File: src/rtl/inv_driver_if.sv
// -----------------------------------------------------------------------------
// inv_driver_if
// Bundles the request, response and inverter-side signals of inv_driver.
// Signal names keep the block's established I_/O_ names, seen from the driver.
//   slave  : the driver's view (takes requests, drives responses and start)
//   master : the environment's view (issues requests, models the inverter)
// Parameters: WIDTH (operand/result width), TAG_W (request tag width).
// -----------------------------------------------------------------------------
interface inv_driver_if #(
  parameter int WIDTH = 268,
  parameter int TAG_W = 4
);
  logic             I_REQ_VALID;
  logic             O_REQ_READY;
  logic [WIDTH-1:0] I_REQ_DATA;
  logic [TAG_W-1:0] I_REQ_TAG;
  logic             O_RSP_VALID;
  logic             I_RSP_READY;
  logic [WIDTH-1:0] O_RSP_DATA;
  logic [TAG_W-1:0] O_RSP_TAG;
  logic             O_RSP_ERR;
  logic             O_INV_START;
  logic [WIDTH-1:0] O_INV_WDATA;
  logic             I_INV_BUSY;
  logic [WIDTH-1:0] I_INV_RDATA;
  logic             O_BUSY;

  modport slave (
    input  I_REQ_VALID, I_REQ_DATA, I_REQ_TAG, I_RSP_READY, I_INV_BUSY, I_INV_RDATA,
    output O_REQ_READY, O_RSP_VALID, O_RSP_DATA, O_RSP_TAG, O_RSP_ERR,
           O_INV_START, O_INV_WDATA, O_BUSY
  );

  modport master (
    output I_REQ_VALID, I_REQ_DATA, I_REQ_TAG, I_RSP_READY, I_INV_BUSY, I_INV_RDATA,
    input  O_REQ_READY, O_RSP_VALID, O_RSP_DATA, O_RSP_TAG, O_RSP_ERR,
           O_INV_START, O_INV_WDATA, O_BUSY
  );
endinterface

File: src/rtl/inv_driver.sv
// -----------------------------------------------------------------------------
// inv_driver
// Initiator-side controller for the BN254 modular inverter. Accepts one tagged
// operand at a time, pulses the inverter's start for one cycle, follows its
// busy flag and returns the captured result with the tag and an error flag.
// Zero operands are answered locally (data 0, err 1) without a launch.
//
// Ports:
//   clk  - rising-edge clock
//   rst  - synchronous active-high reset
//   bus  - inv_driver_if.slave: request (valid/ready, data, tag), response
//          (valid/ready, data, tag, err), inverter start/wdata/busy/rdata,
//          and O_BUSY (high whenever the FSM is not idle)
//
// Optional feature: define INV_DRV_TIMEOUT_EN to build a watchdog counter that
// aborts an inversion with err = 1 once TIMEOUT cycles pass in WAIT_BUSY/RUN.
// -----------------------------------------------------------------------------
module inv_driver #(
  parameter int WIDTH   = 268,
  parameter int TAG_W   = 4,
  parameter int TIMEOUT = 4096
) (
  input  logic        clk,
  input  logic        rst,
  inv_driver_if.slave bus
);

  typedef enum logic [2:0] {
    ST_IDLE      = 3'd0,
    ST_ZERO      = 3'd1,
    ST_LAUNCH    = 3'd2,
    ST_WAIT_BUSY = 3'd3,
    ST_RUN       = 3'd4,
    ST_RESP      = 3'd5
  } state_t;

  state_t           state_r;
  state_t           state_next_s;
  logic [WIDTH-1:0] operand_r;
  logic [TAG_W-1:0] tag_r;
  logic [WIDTH-1:0] rsp_data_r;
  logic             rsp_err_r;
  logic             start_r;
  logic             rsp_valid_r;
  logic             busy_r;
  logic             req_ready_s;
  logic             accept_s;
  logic             rsp_load_s;
  logic [WIDTH-1:0] rsp_data_s;
  logic             rsp_err_s;
  logic             timeout_s;

  if (TIMEOUT < 1) begin : g_timeout_check
    $error("inv_driver: TIMEOUT must be at least 1");
  end

  // Ready is held low while in reset and while an abandoned inversion drains.
  assign req_ready_s = (state_r == ST_IDLE) && !bus.I_INV_BUSY && !rst;
  assign accept_s    = bus.I_REQ_VALID && req_ready_s;

`ifdef INV_DRV_TIMEOUT_EN
  localparam int CNT_W = $clog2(TIMEOUT + 1);
  logic [CNT_W-1:0] tmo_cnt_r;

  assign timeout_s = (tmo_cnt_r == CNT_W'(TIMEOUT));

  // Watchdog: cleared at launch, counts every cycle spent waiting on the inverter.
  always_ff @(posedge clk) begin
    if (rst) begin
      tmo_cnt_r <= {CNT_W{1'b0}};
    end else if (state_r == ST_LAUNCH) begin
      tmo_cnt_r <= {CNT_W{1'b0}};
    end else if ((state_r == ST_WAIT_BUSY) || (state_r == ST_RUN)) begin
      tmo_cnt_r <= tmo_cnt_r + CNT_W'(1);
    end else begin
      tmo_cnt_r <= tmo_cnt_r;
    end
  end
`else
  assign timeout_s = 1'b0;
`endif

  // Next-state and response-load decode.
  always_comb begin
    state_next_s = state_r;
    rsp_load_s   = 1'b0;
    rsp_data_s   = {WIDTH{1'b0}};
    rsp_err_s    = 1'b0;
    case (state_r)
      ST_IDLE: begin
        if (accept_s) begin
          if (bus.I_REQ_DATA == {WIDTH{1'b0}}) begin
            state_next_s = ST_ZERO;
          end else begin
            state_next_s = ST_LAUNCH;
          end
        end else begin
          state_next_s = ST_IDLE;
        end
      end
      ST_ZERO: begin
        state_next_s = ST_RESP;
        rsp_load_s   = 1'b1;
        rsp_err_s    = 1'b1;
      end
      ST_LAUNCH: begin
        state_next_s = ST_WAIT_BUSY;
      end
      ST_WAIT_BUSY: begin
        if (timeout_s) begin
          state_next_s = ST_RESP;
          rsp_load_s   = 1'b1;
          rsp_err_s    = 1'b1;
        end else if (bus.I_INV_BUSY) begin
          state_next_s = ST_RUN;
        end else begin
          state_next_s = ST_WAIT_BUSY;
        end
      end
      ST_RUN: begin
        // A finished result wins over a coincident timeout.
        if (!bus.I_INV_BUSY) begin
          state_next_s = ST_RESP;
          rsp_load_s   = 1'b1;
          rsp_data_s   = bus.I_INV_RDATA;
          rsp_err_s    = 1'b0;
        end else if (timeout_s) begin
          state_next_s = ST_RESP;
          rsp_load_s   = 1'b1;
          rsp_err_s    = 1'b1;
        end else begin
          state_next_s = ST_RUN;
        end
      end
      ST_RESP: begin
        if (bus.I_RSP_READY) begin
          state_next_s = ST_IDLE;
        end else begin
          state_next_s = ST_RESP;
        end
      end
      default: begin
        state_next_s = ST_IDLE;
      end
    endcase
  end

  // State register plus output flags registered from the next state.
  always_ff @(posedge clk) begin
    if (rst) begin
      state_r     <= ST_IDLE;
      start_r     <= 1'b0;
      rsp_valid_r <= 1'b0;
      busy_r      <= 1'b0;
    end else begin
      state_r     <= state_next_s;
      start_r     <= (state_next_s == ST_LAUNCH);
      rsp_valid_r <= (state_next_s == ST_RESP);
      busy_r      <= (state_next_s != ST_IDLE);
    end
  end

  // Operand/tag capture on accept and response capture on completion.
  always_ff @(posedge clk) begin
    if (rst) begin
      operand_r  <= {WIDTH{1'b0}};
      tag_r      <= {TAG_W{1'b0}};
      rsp_data_r <= {WIDTH{1'b0}};
      rsp_err_r  <= 1'b0;
    end else begin
      if (accept_s) begin
        operand_r <= bus.I_REQ_DATA;
        tag_r     <= bus.I_REQ_TAG;
      end
      if (rsp_load_s) begin
        rsp_data_r <= rsp_data_s;
        rsp_err_r  <= rsp_err_s;
      end
    end
  end

  assign bus.O_REQ_READY = req_ready_s;
  assign bus.O_RSP_VALID = rsp_valid_r;
  assign bus.O_RSP_DATA  = rsp_data_r;
  assign bus.O_RSP_TAG   = tag_r;
  assign bus.O_RSP_ERR   = rsp_err_r;
  assign bus.O_INV_START = start_r;
  assign bus.O_INV_WDATA = operand_r;
  assign bus.O_BUSY      = busy_r;

endmodule

File: src/flat_wrapper.sv
// flat-port wrapper written by rule: the top's interface ports become plain ports
module inv_driver_flat 
#(
  parameter int WIDTH   = 268,
  parameter int TAG_W   = 4,
  parameter int TIMEOUT = 4096
)
  (clk, rst, bus_I_REQ_VALID, bus_I_REQ_DATA, bus_I_REQ_TAG, bus_I_RSP_READY, bus_I_INV_BUSY, bus_I_INV_RDATA, bus_O_REQ_READY, bus_O_RSP_VALID, bus_O_RSP_DATA, bus_O_RSP_TAG, bus_O_RSP_ERR, bus_O_INV_START, bus_O_INV_WDATA, bus_O_BUSY);
  inv_driver_if #(.WIDTH(WIDTH), .TAG_W(TAG_W)) bus_i ();
  input  logic clk;
  input  logic rst;
  input wire logic [$bits(bus_i.I_REQ_VALID)-1:0] bus_I_REQ_VALID;
  input wire logic [$bits(bus_i.I_REQ_DATA)-1:0] bus_I_REQ_DATA;
  input wire logic [$bits(bus_i.I_REQ_TAG)-1:0] bus_I_REQ_TAG;
  input wire logic [$bits(bus_i.I_RSP_READY)-1:0] bus_I_RSP_READY;
  input wire logic [$bits(bus_i.I_INV_BUSY)-1:0] bus_I_INV_BUSY;
  input wire logic [$bits(bus_i.I_INV_RDATA)-1:0] bus_I_INV_RDATA;
  output wire logic [$bits(bus_i.O_REQ_READY)-1:0] bus_O_REQ_READY;
  output wire logic [$bits(bus_i.O_RSP_VALID)-1:0] bus_O_RSP_VALID;
  output wire logic [$bits(bus_i.O_RSP_DATA)-1:0] bus_O_RSP_DATA;
  output wire logic [$bits(bus_i.O_RSP_TAG)-1:0] bus_O_RSP_TAG;
  output wire logic [$bits(bus_i.O_RSP_ERR)-1:0] bus_O_RSP_ERR;
  output wire logic [$bits(bus_i.O_INV_START)-1:0] bus_O_INV_START;
  output wire logic [$bits(bus_i.O_INV_WDATA)-1:0] bus_O_INV_WDATA;
  output wire logic [$bits(bus_i.O_BUSY)-1:0] bus_O_BUSY;
  assign bus_i.I_REQ_VALID = bus_I_REQ_VALID;
  assign bus_i.I_REQ_DATA = bus_I_REQ_DATA;
  assign bus_i.I_REQ_TAG = bus_I_REQ_TAG;
  assign bus_i.I_RSP_READY = bus_I_RSP_READY;
  assign bus_i.I_INV_BUSY = bus_I_INV_BUSY;
  assign bus_i.I_INV_RDATA = bus_I_INV_RDATA;
  assign bus_O_REQ_READY = bus_i.O_REQ_READY;
  assign bus_O_RSP_VALID = bus_i.O_RSP_VALID;
  assign bus_O_RSP_DATA = bus_i.O_RSP_DATA;
  assign bus_O_RSP_TAG = bus_i.O_RSP_TAG;
  assign bus_O_RSP_ERR = bus_i.O_RSP_ERR;
  assign bus_O_INV_START = bus_i.O_INV_START;
  assign bus_O_INV_WDATA = bus_i.O_INV_WDATA;
  assign bus_O_BUSY = bus_i.O_BUSY;
  inv_driver #(.WIDTH(WIDTH), .TAG_W(TAG_W), .TIMEOUT(TIMEOUT)) u_core (.clk(clk), .rst(rst), .bus(bus_i));
endmodule
File: config.mk
export PLATFORM = asap7
export DESIGN_NAME = inv_driver_flat
export DESIGN_NICKNAME = d
export VERILOG_FILES = /design/src/rtl/inv_driver_if.sv /design/src/rtl/inv_driver.sv /design/src/flat_wrapper.sv
export SDC_FILE = /design/constraint.sdc
export NUM_CORES = 1
export LEC_CHECK = 0
export BUFFER_PORTS_ARGS = -buffer_cell BUFx2_ASAP7_75t_R
export CORE_AREA = 1 1 36.1 36.3
export CORNER = TC
export CTS_CLUSTER_SIZE = 14
export DETAILED_ROUTE_END_ITERATION = 12
export DIE_AREA = 0 0 37.1 37.3
export GPL_TIMING_DRIVEN = 0
export SYNTH_ARGS = -nofsm -noshare
export SYNTH_HDL_FRONTEND = slang
export SYNTH_SLANG_ARGS = --single-unit
File: constraint.sdc
# times in ps, capacitances in fF
create_clock -name clk -period 415 [get_ports clk]
set_input_delay 83 -clock clk [delete_from_list [all_inputs] [get_ports clk]]
set_output_delay 83 -clock clk [all_outputs]
set_load 5 [all_outputs]
==> impl_results.md, run 1 <==
* Max incr delay on CP at 69 ps
* Die W at 37.1 um
* Max_cap viols at 0
* Initial DRC Count at 687
* Clock Path Buffers at 3
* Root buf cell: BUFx8
* Die height at approximately 37 um
* Clk slew on worst S/H paths at roughly 16 ps
* Top Layer Used: M6
* Total die area at 1380 sq um
* Setup_tns at 0 ps
* Syn_nets at 3,038
* Critical Path AT at 308 ps
* Dpl cells at 3,908
* Vias in the first global route at 26.2k
* Async S/R FF share, synth at 0%
* Slew margin rel. at between 70 and 80%
* Final Hold Fails at 0
* Routed WL at 13,700 um
* Skew-Pair Late Insertion Delay at 99 ps
* Non-filler cells, final at 4,116
* Antenna diodes at 0
* Drt wl/cell at 3.33 um
* Fin crit period at 391 ps
* Worst Max-Slew Pin Slew at a little under 90 ps
* Dpl cell area at 402 sq um
* #FFs+latches synth at 547
* Placed wire-length estimate at 11,300 um
* Share of cells above drive strength 1 at 47.2%
* Share of the synthesized area in the top cell type at 50.9%
* Row cnt at 130
* First-pass GRT wire length at 18,300 um
* HP Class: in -> reg
* DR vias at around 30k
* Critical path's slowest cell: DFFHQNx1
* Unrepaired setup endpoints after global routing: false
* M4 WL at approximately 2300 um
* Main flop type after synthesis: DFFHQNx1
* Final Hold Slack at 7.73 ps
* Total track usage at 11.3%
* Vias per cell at 7.32
* Post-layout instance area at around 430 sq um
* Yosys warnings at 1
* Final nets at approximately 4.3k
* Top-level I/O count at 1,090
* Max-slew violations at 0
* M2 Wirelength at 4500 um
* Count leader, synth: INVx1
* DRC at 0
* Most frequent cells after synthesis: INVx1 (550), DFFHQNx1 (547), AO21x1 (277)
* Crit Path Class: reg -> out
* Fmax at 2.56 GHz
* Sequential-to-total area share from yosys stat at 50.9%
* Post-Synthesis Cells at between 2k and 2.5k
* Crit start category: flip-flop
* Post-CTS setup buffers at 0
* CP max FO at 9
* IO Port Bufs at ~1.1k
* Power per cell area at 9710 nW/um^2
* Routability congestion estimate at 0.664
* Period utilisation layout at 94.3%
* Clock Sinks at around 550
* DRT Pass-1 Iters at 4
* Count of cell types in the netlist at 24
* M3 routed WL at 5730 um
* CP required at 332 ps
* CP Cell Sequence: AND3x4 > AND3x1 > BUFx3 > BUFx2
* Clock Skews at 10.6 ps
* Post-synth top area cell: DFFHQNx1
* CTS tree: built
* Core area at 1230 sq um
* DRT antenna net count at 0
* Pin count of the biggest net entering global routing at 15
* Final core occ at 34.8%
* Final global-route overflow total at 0
* Status: finished clean
* Inserted Clock Buffers at 45
* Reg2Reg Setup Slack at 53 ps
* VDD IR max at 3.31 mV
* Setup Viol. Count Final at 0
* Area delta synth->final at 36.9%
* Starting density of the core at 25.5%
* Syn Area/Cell at 0.126 sq um
* Pleak at between 400 and 500 nW
* Crit end category: primary output
* Synthesized area at 313 sq um
* H-tree levels at 2
* Top cells by area, synth: DFFHQNx1 (51%), AO32x1 (10%), AO21x1 (7.7%), AND3x1 (7.7%), INVx1 (7.7%)
report_power, final:
group / total, mW / internal (mW) / switching, mW
Sequential: 1.79 / 1.76 / 0.0305
Combinational: 1.04 / 0.400 / 0.641
Clock: 1.34 / 0.738 / 0.597
sequential cells by signal, summed over array words and instances (netlist names):
name / cells
u_core.bus.O_INV_WDATA: 268
u_core.bus.O_RSP_DATA: 268
u_core.bus.O_RSP_TAG: 4
u_core.state_r: 3
u_core.bus.O_BUSY: 1
u_core.bus.O_INV_START: 1
u_core.bus.O_RSP_ERR: 1
u_core.bus.O_RSP_VALID: 1
timing repair:
item | 4_1_cts | 5_1_grt
endpoints found under the hold margin | 132 | 26
setup endpoints to repair | 1 | 1
hold buffers | 132 | 26
resized for setup | 1 | 1
routing by layer:
layer / global-route usage, % / vias up
M4: 7.38 / 851
M3: 20.3 / 2895
M1: - / 10900
M2: 22.8 / 15500
M5: 5.47 / 6
M7: 0 / -
M6: 0 / 0
cell usage in the layout (no fill, tap or decap):
cell type   netlist  layout
OR4x2             1       1
AOI211x1          1       1
BUFx3            50      50
AO32x1          268     268
AND2x2          273     273
NAND2x1           1       1
BUFx2           159    1407
AO221x1           1       1
OR3x2             1       1
OR5x2             1       1
OR4x1            48      48
BUFx8             0       5
INVx1           550     550
BUFx16f           0      42
INVx8             0       1
OR5x1            28      28
AO22x1            1       1
AND3x1          276     275
OR3x1             3       3
NOR2x1            1       1
CKINVDCx10        0       1
OA21x2            2       2
OAI21x1           1       1
OAI22x1           1       1
AO21x1          277     277
DFFHQNx1        547     547
AND3x4            0       1
NAND2x2           1       1
OA211x2           1       1
kinds of logic after synthesis:
group,Yosys count,synth area share (%)
buffers and inverters,759,12.8
DFF,547,50.9
AOI/OAI and AO/OA,553,18.0
and+or+nand+nor,634,18.2
worst paths after layout:
path / start / endpoint / cells after the start
worst min register to register: u_core.bus.O_RSP_ERR / u_core.bus.O_RSP_ERR / 2
worst max register to register: u_core.state_r[0] / u_core.bus.O_RSP_DATA[129] / 7
worst max-delay path: u_core.state_r[0] / bus_O_REQ_READY / 4
worst min-delay path: bus_I_REQ_DATA[88] / u_core.bus.O_INV_WDATA[88] / 2
layout make-up:
cell class	instances	area (sq um)
Multi-Input combinational cell	1187	114
Buffer	209	16.0
Timing Repair Buffer	1247	90.9
Inverter	550	24.1
Fill cell	6003	801
Clock inverter	2	0.496
Clock buffer	48	14.4
Tap cell	326	9.51
Sequential cell	547	160
stage by stage:
| step | worst slack, ps | power (mW) |
|---|---|---|
| after detailed placement | -8.46 | 2.84 |
| final | 23.8 | 4.16 |
| after global placement | -9.55 | 2.84 |
| after global routing | 1.70 | 4.26 |
| after floorplan | 90.3 | 2.48 |
| after CTS | 0.664 | 4.16 |
critical path, delay by kind of cell (launching register included):
| family | cells | cell delay [ps] |
|---|---|---|
| flip-flops | 1 | 69 |
| buffers and inverters | 2 | 57 |
| AND/OR/NAND/NOR | 2 | 78 |
Power figures use the tool's default switching activity.
==> run 2: changes to the inputs <==
--- a/config.mk
+++ b/config.mk
@@ -6,11 +6,13 @@
 export NUM_CORES = 1
 export LEC_CHECK = 0
 export BUFFER_PORTS_ARGS = -buffer_cell BUFx2_ASAP7_75t_R
-export CORE_AREA = 1 1 36.1 36.3
+export CORE_AREA = 1 1 35.8 36
 export CORNER = TC
+export CTS_BUF_LIST = BUFx2_ASAP7_75t_R
+export CTS_CLUSTER_DIAMETER = 20
 export CTS_CLUSTER_SIZE = 14
 export DETAILED_ROUTE_END_ITERATION = 12
-export DIE_AREA = 0 0 37.1 37.3
+export DIE_AREA = 0 0 36.8 37
 export GPL_TIMING_DRIVEN = 0
 export SYNTH_ARGS = -nofsm -noshare
 export SYNTH_HDL_FRONTEND = slang
==> impl_results.md, run 2 (synthesis results as in run 1) <==
* H-tree levels at 2 (unchanged)
* Max_cap viols at 0 (unchanged)
* Logic pwr share at 35.3% (+10 points)
* Total die area at 1360 sq um (-1.6%)
* Number of fillers in the final layout at 5,831 (-2.9%)
* Row cnt at 129 (-0.77%)
* Total track usage at 12.2% (+0.89 points)
* Unrepaired setup endpoints after global routing: false
* Pleak at 522 nW (+21%)
* Most frequent cells in the layout: BUFx2 (2,794), INVx1 (550), DFFHQNx1 (547)
* Final worst slack at 30.9 ps (+7.05 ps)
* Final Hold Fails at 0 (unchanged)
* Setup Viol. Count Final at 0 (unchanged)
* VDD IR max at 2.19 mV (-34%)
* Clock Sinks at 547 (unchanged)
* Starting density of the core at 25.9% (+0.44 points)
* IO Port Bufs at 1,089 (unchanged)
* Most common cell after layout, fill and taps aside: BUFx2
* Placed wire-length estimate at 11,400 um (+0.95%)
* Final global-route overflow total at 0 (unchanged)
* Drt wl/cell at 2.78 um (-17%)
* Internal power at 2.43 mW (-16%)
* Clock Skews at 11.4 ps (+0.821 ps)
* Vias per cell at 6.78 (-7.3%)
* Dpl cell area at 402 sq um (about the same)
* CP required at 526 ps (+194 ps)
* Final core occ at 42.6% (+7.8 points)
* Slew margin rel. at 75.9% (+3.1 points)
* Clk pwr share at 17.2% (-15 points)
* Vias in the first global route at 29.8k (+14%)
* Crit start category: flip-flop
* Die height at 37 um (-0.80%)
* Status: finished clean
* Fmax at 2.60 GHz (+1.8%)
* Power per cell area at 7170 nW/um^2 (-26%)
* Period utilisation layout at 92.6% (-1.7 points)
* Core area at 1210 sq um (-1.7%)
* Final nets at 5,677 (+31%)
* Switching power at 1.27 mW (-0.19%)
* Area delta synth->final at 64.7%
* Worst slack, placed at -15.1 ps (-6.67 ps)
* Pin count of the biggest net entering global routing at 15 (unchanged)
* Storage element area at 160 sq um (unchanged)
* Initial DRC Count at 779 (+13%)
* First-pass GRT wire length at 19,600 um (+6.9%)
* Max-slew violations at 0 (unchanged)
* HP Class: in -> reg
* DRT Pass-1 Iters at 4 (unchanged)
* Routability congestion estimate at 0.657 (-0.93%)
* Worst Max-Slew Pin Slew at 77.1 ps (-9.78 ps)
* CP max FO at 10 (+1)
* DRT antenna net count at 0 (unchanged)
* Clk slew on worst S/H paths at 50 ps (+35 ps)
* Root buf cell: BUFx2
* Fin crit period at 384 ps (-7.05 ps)
* Area occupied by multi-input gates at 114 sq um (unchanged)
* DRC at 0 (unchanged)
* Die W at 36.8 um (-0.81%)
* Skew-Pair Late Insertion Delay at 124 ps (+24 ps)
* Inserted Clock Buffers at 45 (unchanged)
* Crit Path Class: reg -> reg
* Crit end category: flip-flop
* Share of cells above drive strength 1 at 61.0% (+14 points)
* Seq pwr share at 47.5% (+4.6 points)
* Top-level I/O count at 1,090 (unchanged)
* Critical Path AT at 495 ps (+187 ps)
* Antenna diodes at 0 (unchanged)
* CTS tree: built
* Post-layout instance area at 516 sq um (+20%)
* DR vias at 37.0k (+23%)
* Clock Path Buffers at 3 (unchanged)
* Switching Share at 34.2% (+3.8 points)
* Routed WL at 15,200 um (+11%)
## run 2: changes by cell type in the layout (fill, tap and decap cells not counted), moves of 2 or more
cell,delta
BUFx16f,-42
BUFx2,+1387
BUFx3,+2
BUFx8,-5
## run 2: worst max-delay path, stage by stage (launching register included)
cell and delay (ps):
DFFHQNx1 65, BUFx3 27, INVx1 21, OR3x1 25
AO21x1 47, BUFx2 54, BUFx2 48, AO32x1 34
BUFx2 19, AND2x2 18
## run 2: power groups by stage
stage | logic (mW) | registers (mW) | clock network, mW
after floorplan | 0.652 | 1.83 | 0
after CTS | 1.16 | 1.76 | 0.636
final | 1.31 | 1.76 | 0.635
after detailed placement | 1.01 | 1.83 | 0
after global routing | 1.35 | 1.76 | 0.681
after global placement | 1.01 | 1.83 | 0
## run 2: path summary, 6_finish.rpt
kind	slack [ps]	from	to	depth (start not counted)
worst max-delay path	31	u_core.state_r[0]	u_core.bus.O_RSP_DATA[124]	9
worst min-delay path	19	bus_I_REQ_DATA[111]	u_core.bus.O_INV_WDATA[111]	5
worst max register to register	31	u_core.state_r[0]	u_core.bus.O_RSP_DATA[124]	9
worst min register to register	68	u_core.bus.O_RSP_ERR	u_core.bus.O_RSP_ERR	2
## run 2: routing by layer
layer	track usage, %	wire [um]	vias up
M1	-	-	13600
M2	24.0	4570	18800
M3	23.0	6800	3783
M4	7.55	2620	887
M5	5.56	1150	14
M6	0.0636	15	2
M7	0	2	-
## run 2: stage by stage
stage | instances | power [mW] | TNS, ps | hold slack [ps]
floorplan | 2493 | 2.48 | 0 | 65.8
global placement | 3905 | 2.84 | -354 | 67.4
detailed placement | 3905 | 2.84 | -357 | 68.7
CTS | 4751 | 3.55 | 0 | -32.5
global route | 5458 | 3.79 | 0 | -0.302
finish | 5458 | 3.70 | 0 | 18.7
## run 2: repair_timing
| item | 4_1_cts | 5_1_grt |
|---|---|---|
| hold endpoints to repair | 544 | 352 |
| hold buffers | 793 | 707 |
| setup buffers | 3 | 0 |
| setup endpoints to repair | 1 | 1 |
| resized for setup | 3 | 2 |
| pin swaps | 1 | 0 |
## run 2: area by class of cell
type,instances,share of cell area [%]
timing repair buffer,2592,36.7
sequential,547,30.9
multi-input combinational,1187,22.1
inverter,550,4.66
buffer,209,3.11
tap,323,1.83
clock buffer,47,0.664
clock inverter,3,0.0989
==> run 3: changes to the inputs <==
--- a/config.mk
+++ b/config.mk
@@ -6,13 +6,13 @@
 export NUM_CORES = 1
 export LEC_CHECK = 0
 export BUFFER_PORTS_ARGS = -buffer_cell BUFx2_ASAP7_75t_R
-export CORE_AREA = 1 1 35.8 36
+export CORE_AREA = 1 1 36.1 36.3
 export CORNER = TC
-export CTS_BUF_LIST = BUFx2_ASAP7_75t_R
+export CTS_BUF_LIST = BUFx16f_ASAP7_75t_R
 export CTS_CLUSTER_DIAMETER = 20
 export CTS_CLUSTER_SIZE = 14
 export DETAILED_ROUTE_END_ITERATION = 12
-export DIE_AREA = 0 0 36.8 37
+export DIE_AREA = 0 0 37.1 37.3
 export GPL_TIMING_DRIVEN = 0
 export SYNTH_ARGS = -nofsm -noshare
 export SYNTH_HDL_FRONTEND = slang
==> impl_results.md, run 3 (synthesis results as in run 1) <==
* Clk slew on worst S/H paths at 14 ps (-36 ps)
* Total die area at 1380 sq um (+1.6%)
* Root buf cell: BUFx16f
* Most common cell after layout, fill and taps aside: BUFx2
* Max-slew violations at 0 (unchanged)
* Number of fillers in the final layout at 6,037 (+3.5%)
* IO Port Bufs at 1,089 (unchanged)
* Worst Max-Slew Pin Slew at 87.8 ps (+10.7 ps)
* Starting density of the core at 25.5% (-0.44 points)
* Placed wire-length estimate at 11,300 um (-0.94%)
* DRT Pass-1 Iters at 5 (+1)
* Most frequent cells in the layout: BUFx2 (1,248), INVx1 (551), DFFHQNx1 (547)
* Pleak at 424 nW (-19%)
* Area occupied by multi-input gates at 114 sq um (about the same)
* Clk pwr share at 33.1% (+16 points)
* VDD IR max at 3.46 mV (+58%)
* Crit start category: flip-flop
* Area delta synth->final at 33.4%
* DR vias at 29.2k (-21%)
* Unrepaired setup endpoints after global routing: false
* Power per cell area at 10,000 nW/um^2 (+40%)
* Pin count of the biggest net entering global routing at 15 (unchanged)
* Clock Sinks at 547 (unchanged)
* HP Class: in -> reg
* Die W at 37.1 um (+0.82%)
* Drt wl/cell at 3.43 um (+24%)
* First-pass GRT wire length at 18,100 um (-7.4%)
* Tot Pwr at 4.18 mW (+13%)
* Vias in the first global route at 25.5k (-14%)
* M4 WL at 2290 um (-12%)
* CP required at 332 ps (-194 ps)
* H-tree levels at 2 (unchanged)
* Fin crit period at 381 ps (-3.40 ps)
* Die height at 37.3 um (+0.81%)
* Initial DRC Count at 737 (-5.4%)
* Switching power at 1.26 mW (-0.22%)
* Clock Skews at 8.68 ps (-2.76 ps)
* Routability congestion estimate at 0.664 (+0.94%)
* Period utilisation layout at 91.7% (-0.82 points)
* Seq pwr share at 42.8% (-4.7 points)
* Slew margin rel. at 72.6% (-3.3 points)
* DRT antenna net count at 0 (unchanged)
* Worst slack, placed at -8.46 ps (+6.67 ps)
* Max_cap viols at 0 (unchanged)
* Share of cells above drive strength 1 at 44.8% (-16 points)
* Skew-Pair Late Insertion Delay at 80 ps (-43 ps)
* Final worst slack at 34.3 ps (+3.40 ps)
* Setup Viol. Count Final at 0 (unchanged)
* Clock Path Buffers at 3 (unchanged)
* M2 Wirelength at 4440 um (-2.9%)
* Vias per cell at 7.38 (+8.8%)
* Total track usage at 11.2% (-0.97 points)
* Core area at 1230 sq um (+1.7%)
* Storage element area at 160 sq um (unchanged)
* Antenna diodes at 0 (unchanged)
* Top-level I/O count at 1,090 (unchanged)
* Inserted Clock Buffers at 45 (unchanged)
* Crit end category: primary output
* Logic pwr share at 24.2% (-11 points)
* Crit Path Class: reg -> out
* M3 routed WL at 5620 um (-17%)
* Final nets at 4,174 (-26%)
* Row cnt at 130 (+0.78%)
* Post-CTS setup buffers at 0 (-3)
* CP max FO at 9 (-1)
* DRC at 0 (unchanged)
* Switching Share at 30.2% (-4.0 points)
* Critical Path AT at 298 ps (-197 ps)
* Final Hold Fails at 0 (unchanged)
* Routed WL at 13,600 um (-10%)
* CTS tree: built
* Reg2Reg Setup Slack at 60 ps (+29 ps)
* Status: finished clean
* Fmax at 2.63 GHz (+0.89%)
* Final global-route overflow total at 0 (unchanged)
* Internal power at 2.92 mW (+20%)
==> run 3: cell types whose count changed in the layout (fill, tap and decap cells not counted), sizes merged <==
| cell | delta |
|---|---|
| BUF | -1503 |
==> run 3: path summary, 6_finish.rpt <==
kind	startpoint	to	cells past startpoint
worst max-delay path	u_core.state_r[0]	bus_O_REQ_READY	4
worst min register to register	u_core.bus.O_RSP_ERR	u_core.bus.O_RSP_ERR	2
worst min-delay path	bus_I_REQ_TAG[2]	u_core.bus.O_RSP_TAG[2]	2
worst max register to register	u_core.state_r[0]	u_core.bus.O_RSP_DATA[129]	7
==> run 3: area by class of cell <==
type / count / share of cell area [%]
clock buffer: 47 / 3.61
sequential: 547 / 38.2
multi-input combinational: 1187 / 27.2
tap: 326 / 2.28
clock inverter: 3 / 0.129
buffer: 209 / 3.82
timing repair buffer: 1089 / 19.0
inverter: 550 / 5.76
==> run 3: stage by stage <==
step,setup TNS [ps],instance area (sq um),utilization [%],hold WS [ps],cells
global route,0,418,34.0,13.4,3958
CTS,0,418,34.0,9.98,3958
finish,0,418,34.0,20.4,3958
detailed placement,-58.4,402,32.7,67.9,3908
global placement,-69.8,402,32.7,67.0,3908
floorplan,0,313,-,65.8,2493
==> run 3: worst max-delay path, stage by stage (launching register included) <==
cell and delay (ps):
DFFHQNx1 67, AND3x2 54, AND3x1 35, BUFx3 25, BUFx2 31
==> run 3: timing repair <==
item,in CTS,in global routing
gates resized for setup,0,1
endpoints found under the setup margin,0,1
hold buffers,0,0
==> run 3: layer usage <==
| metal | up-vias | global-route usage, % | part of all wire [%] |
|---|---|---|---|
| M2 | 15100 | 22.4 | 33 |
| M5 | 6 | 5.56 | 9.1 |
| M4 | 806 | 7.79 | 17 |
| M7 | - | 0 | 0 |
| M1 | 10600 | - | - |
| M3 | 2770 | 19.9 | 41 |
| M6 | 0 | 0 | 0.0074 |
==> run 3: power groups by stage <==
stage / Sequential (mW) / Clock, mW / Combinational, mW
floorplan: 1.83 / 0 / 0.652
global placement: 1.83 / 0 / 1.00
detailed placement: 1.83 / 0 / 1.00
CTS: 1.79 / 1.39 / 1.01
global route: 1.79 / 1.44 / 1.05
finish: 1.79 / 1.38 / 1.01
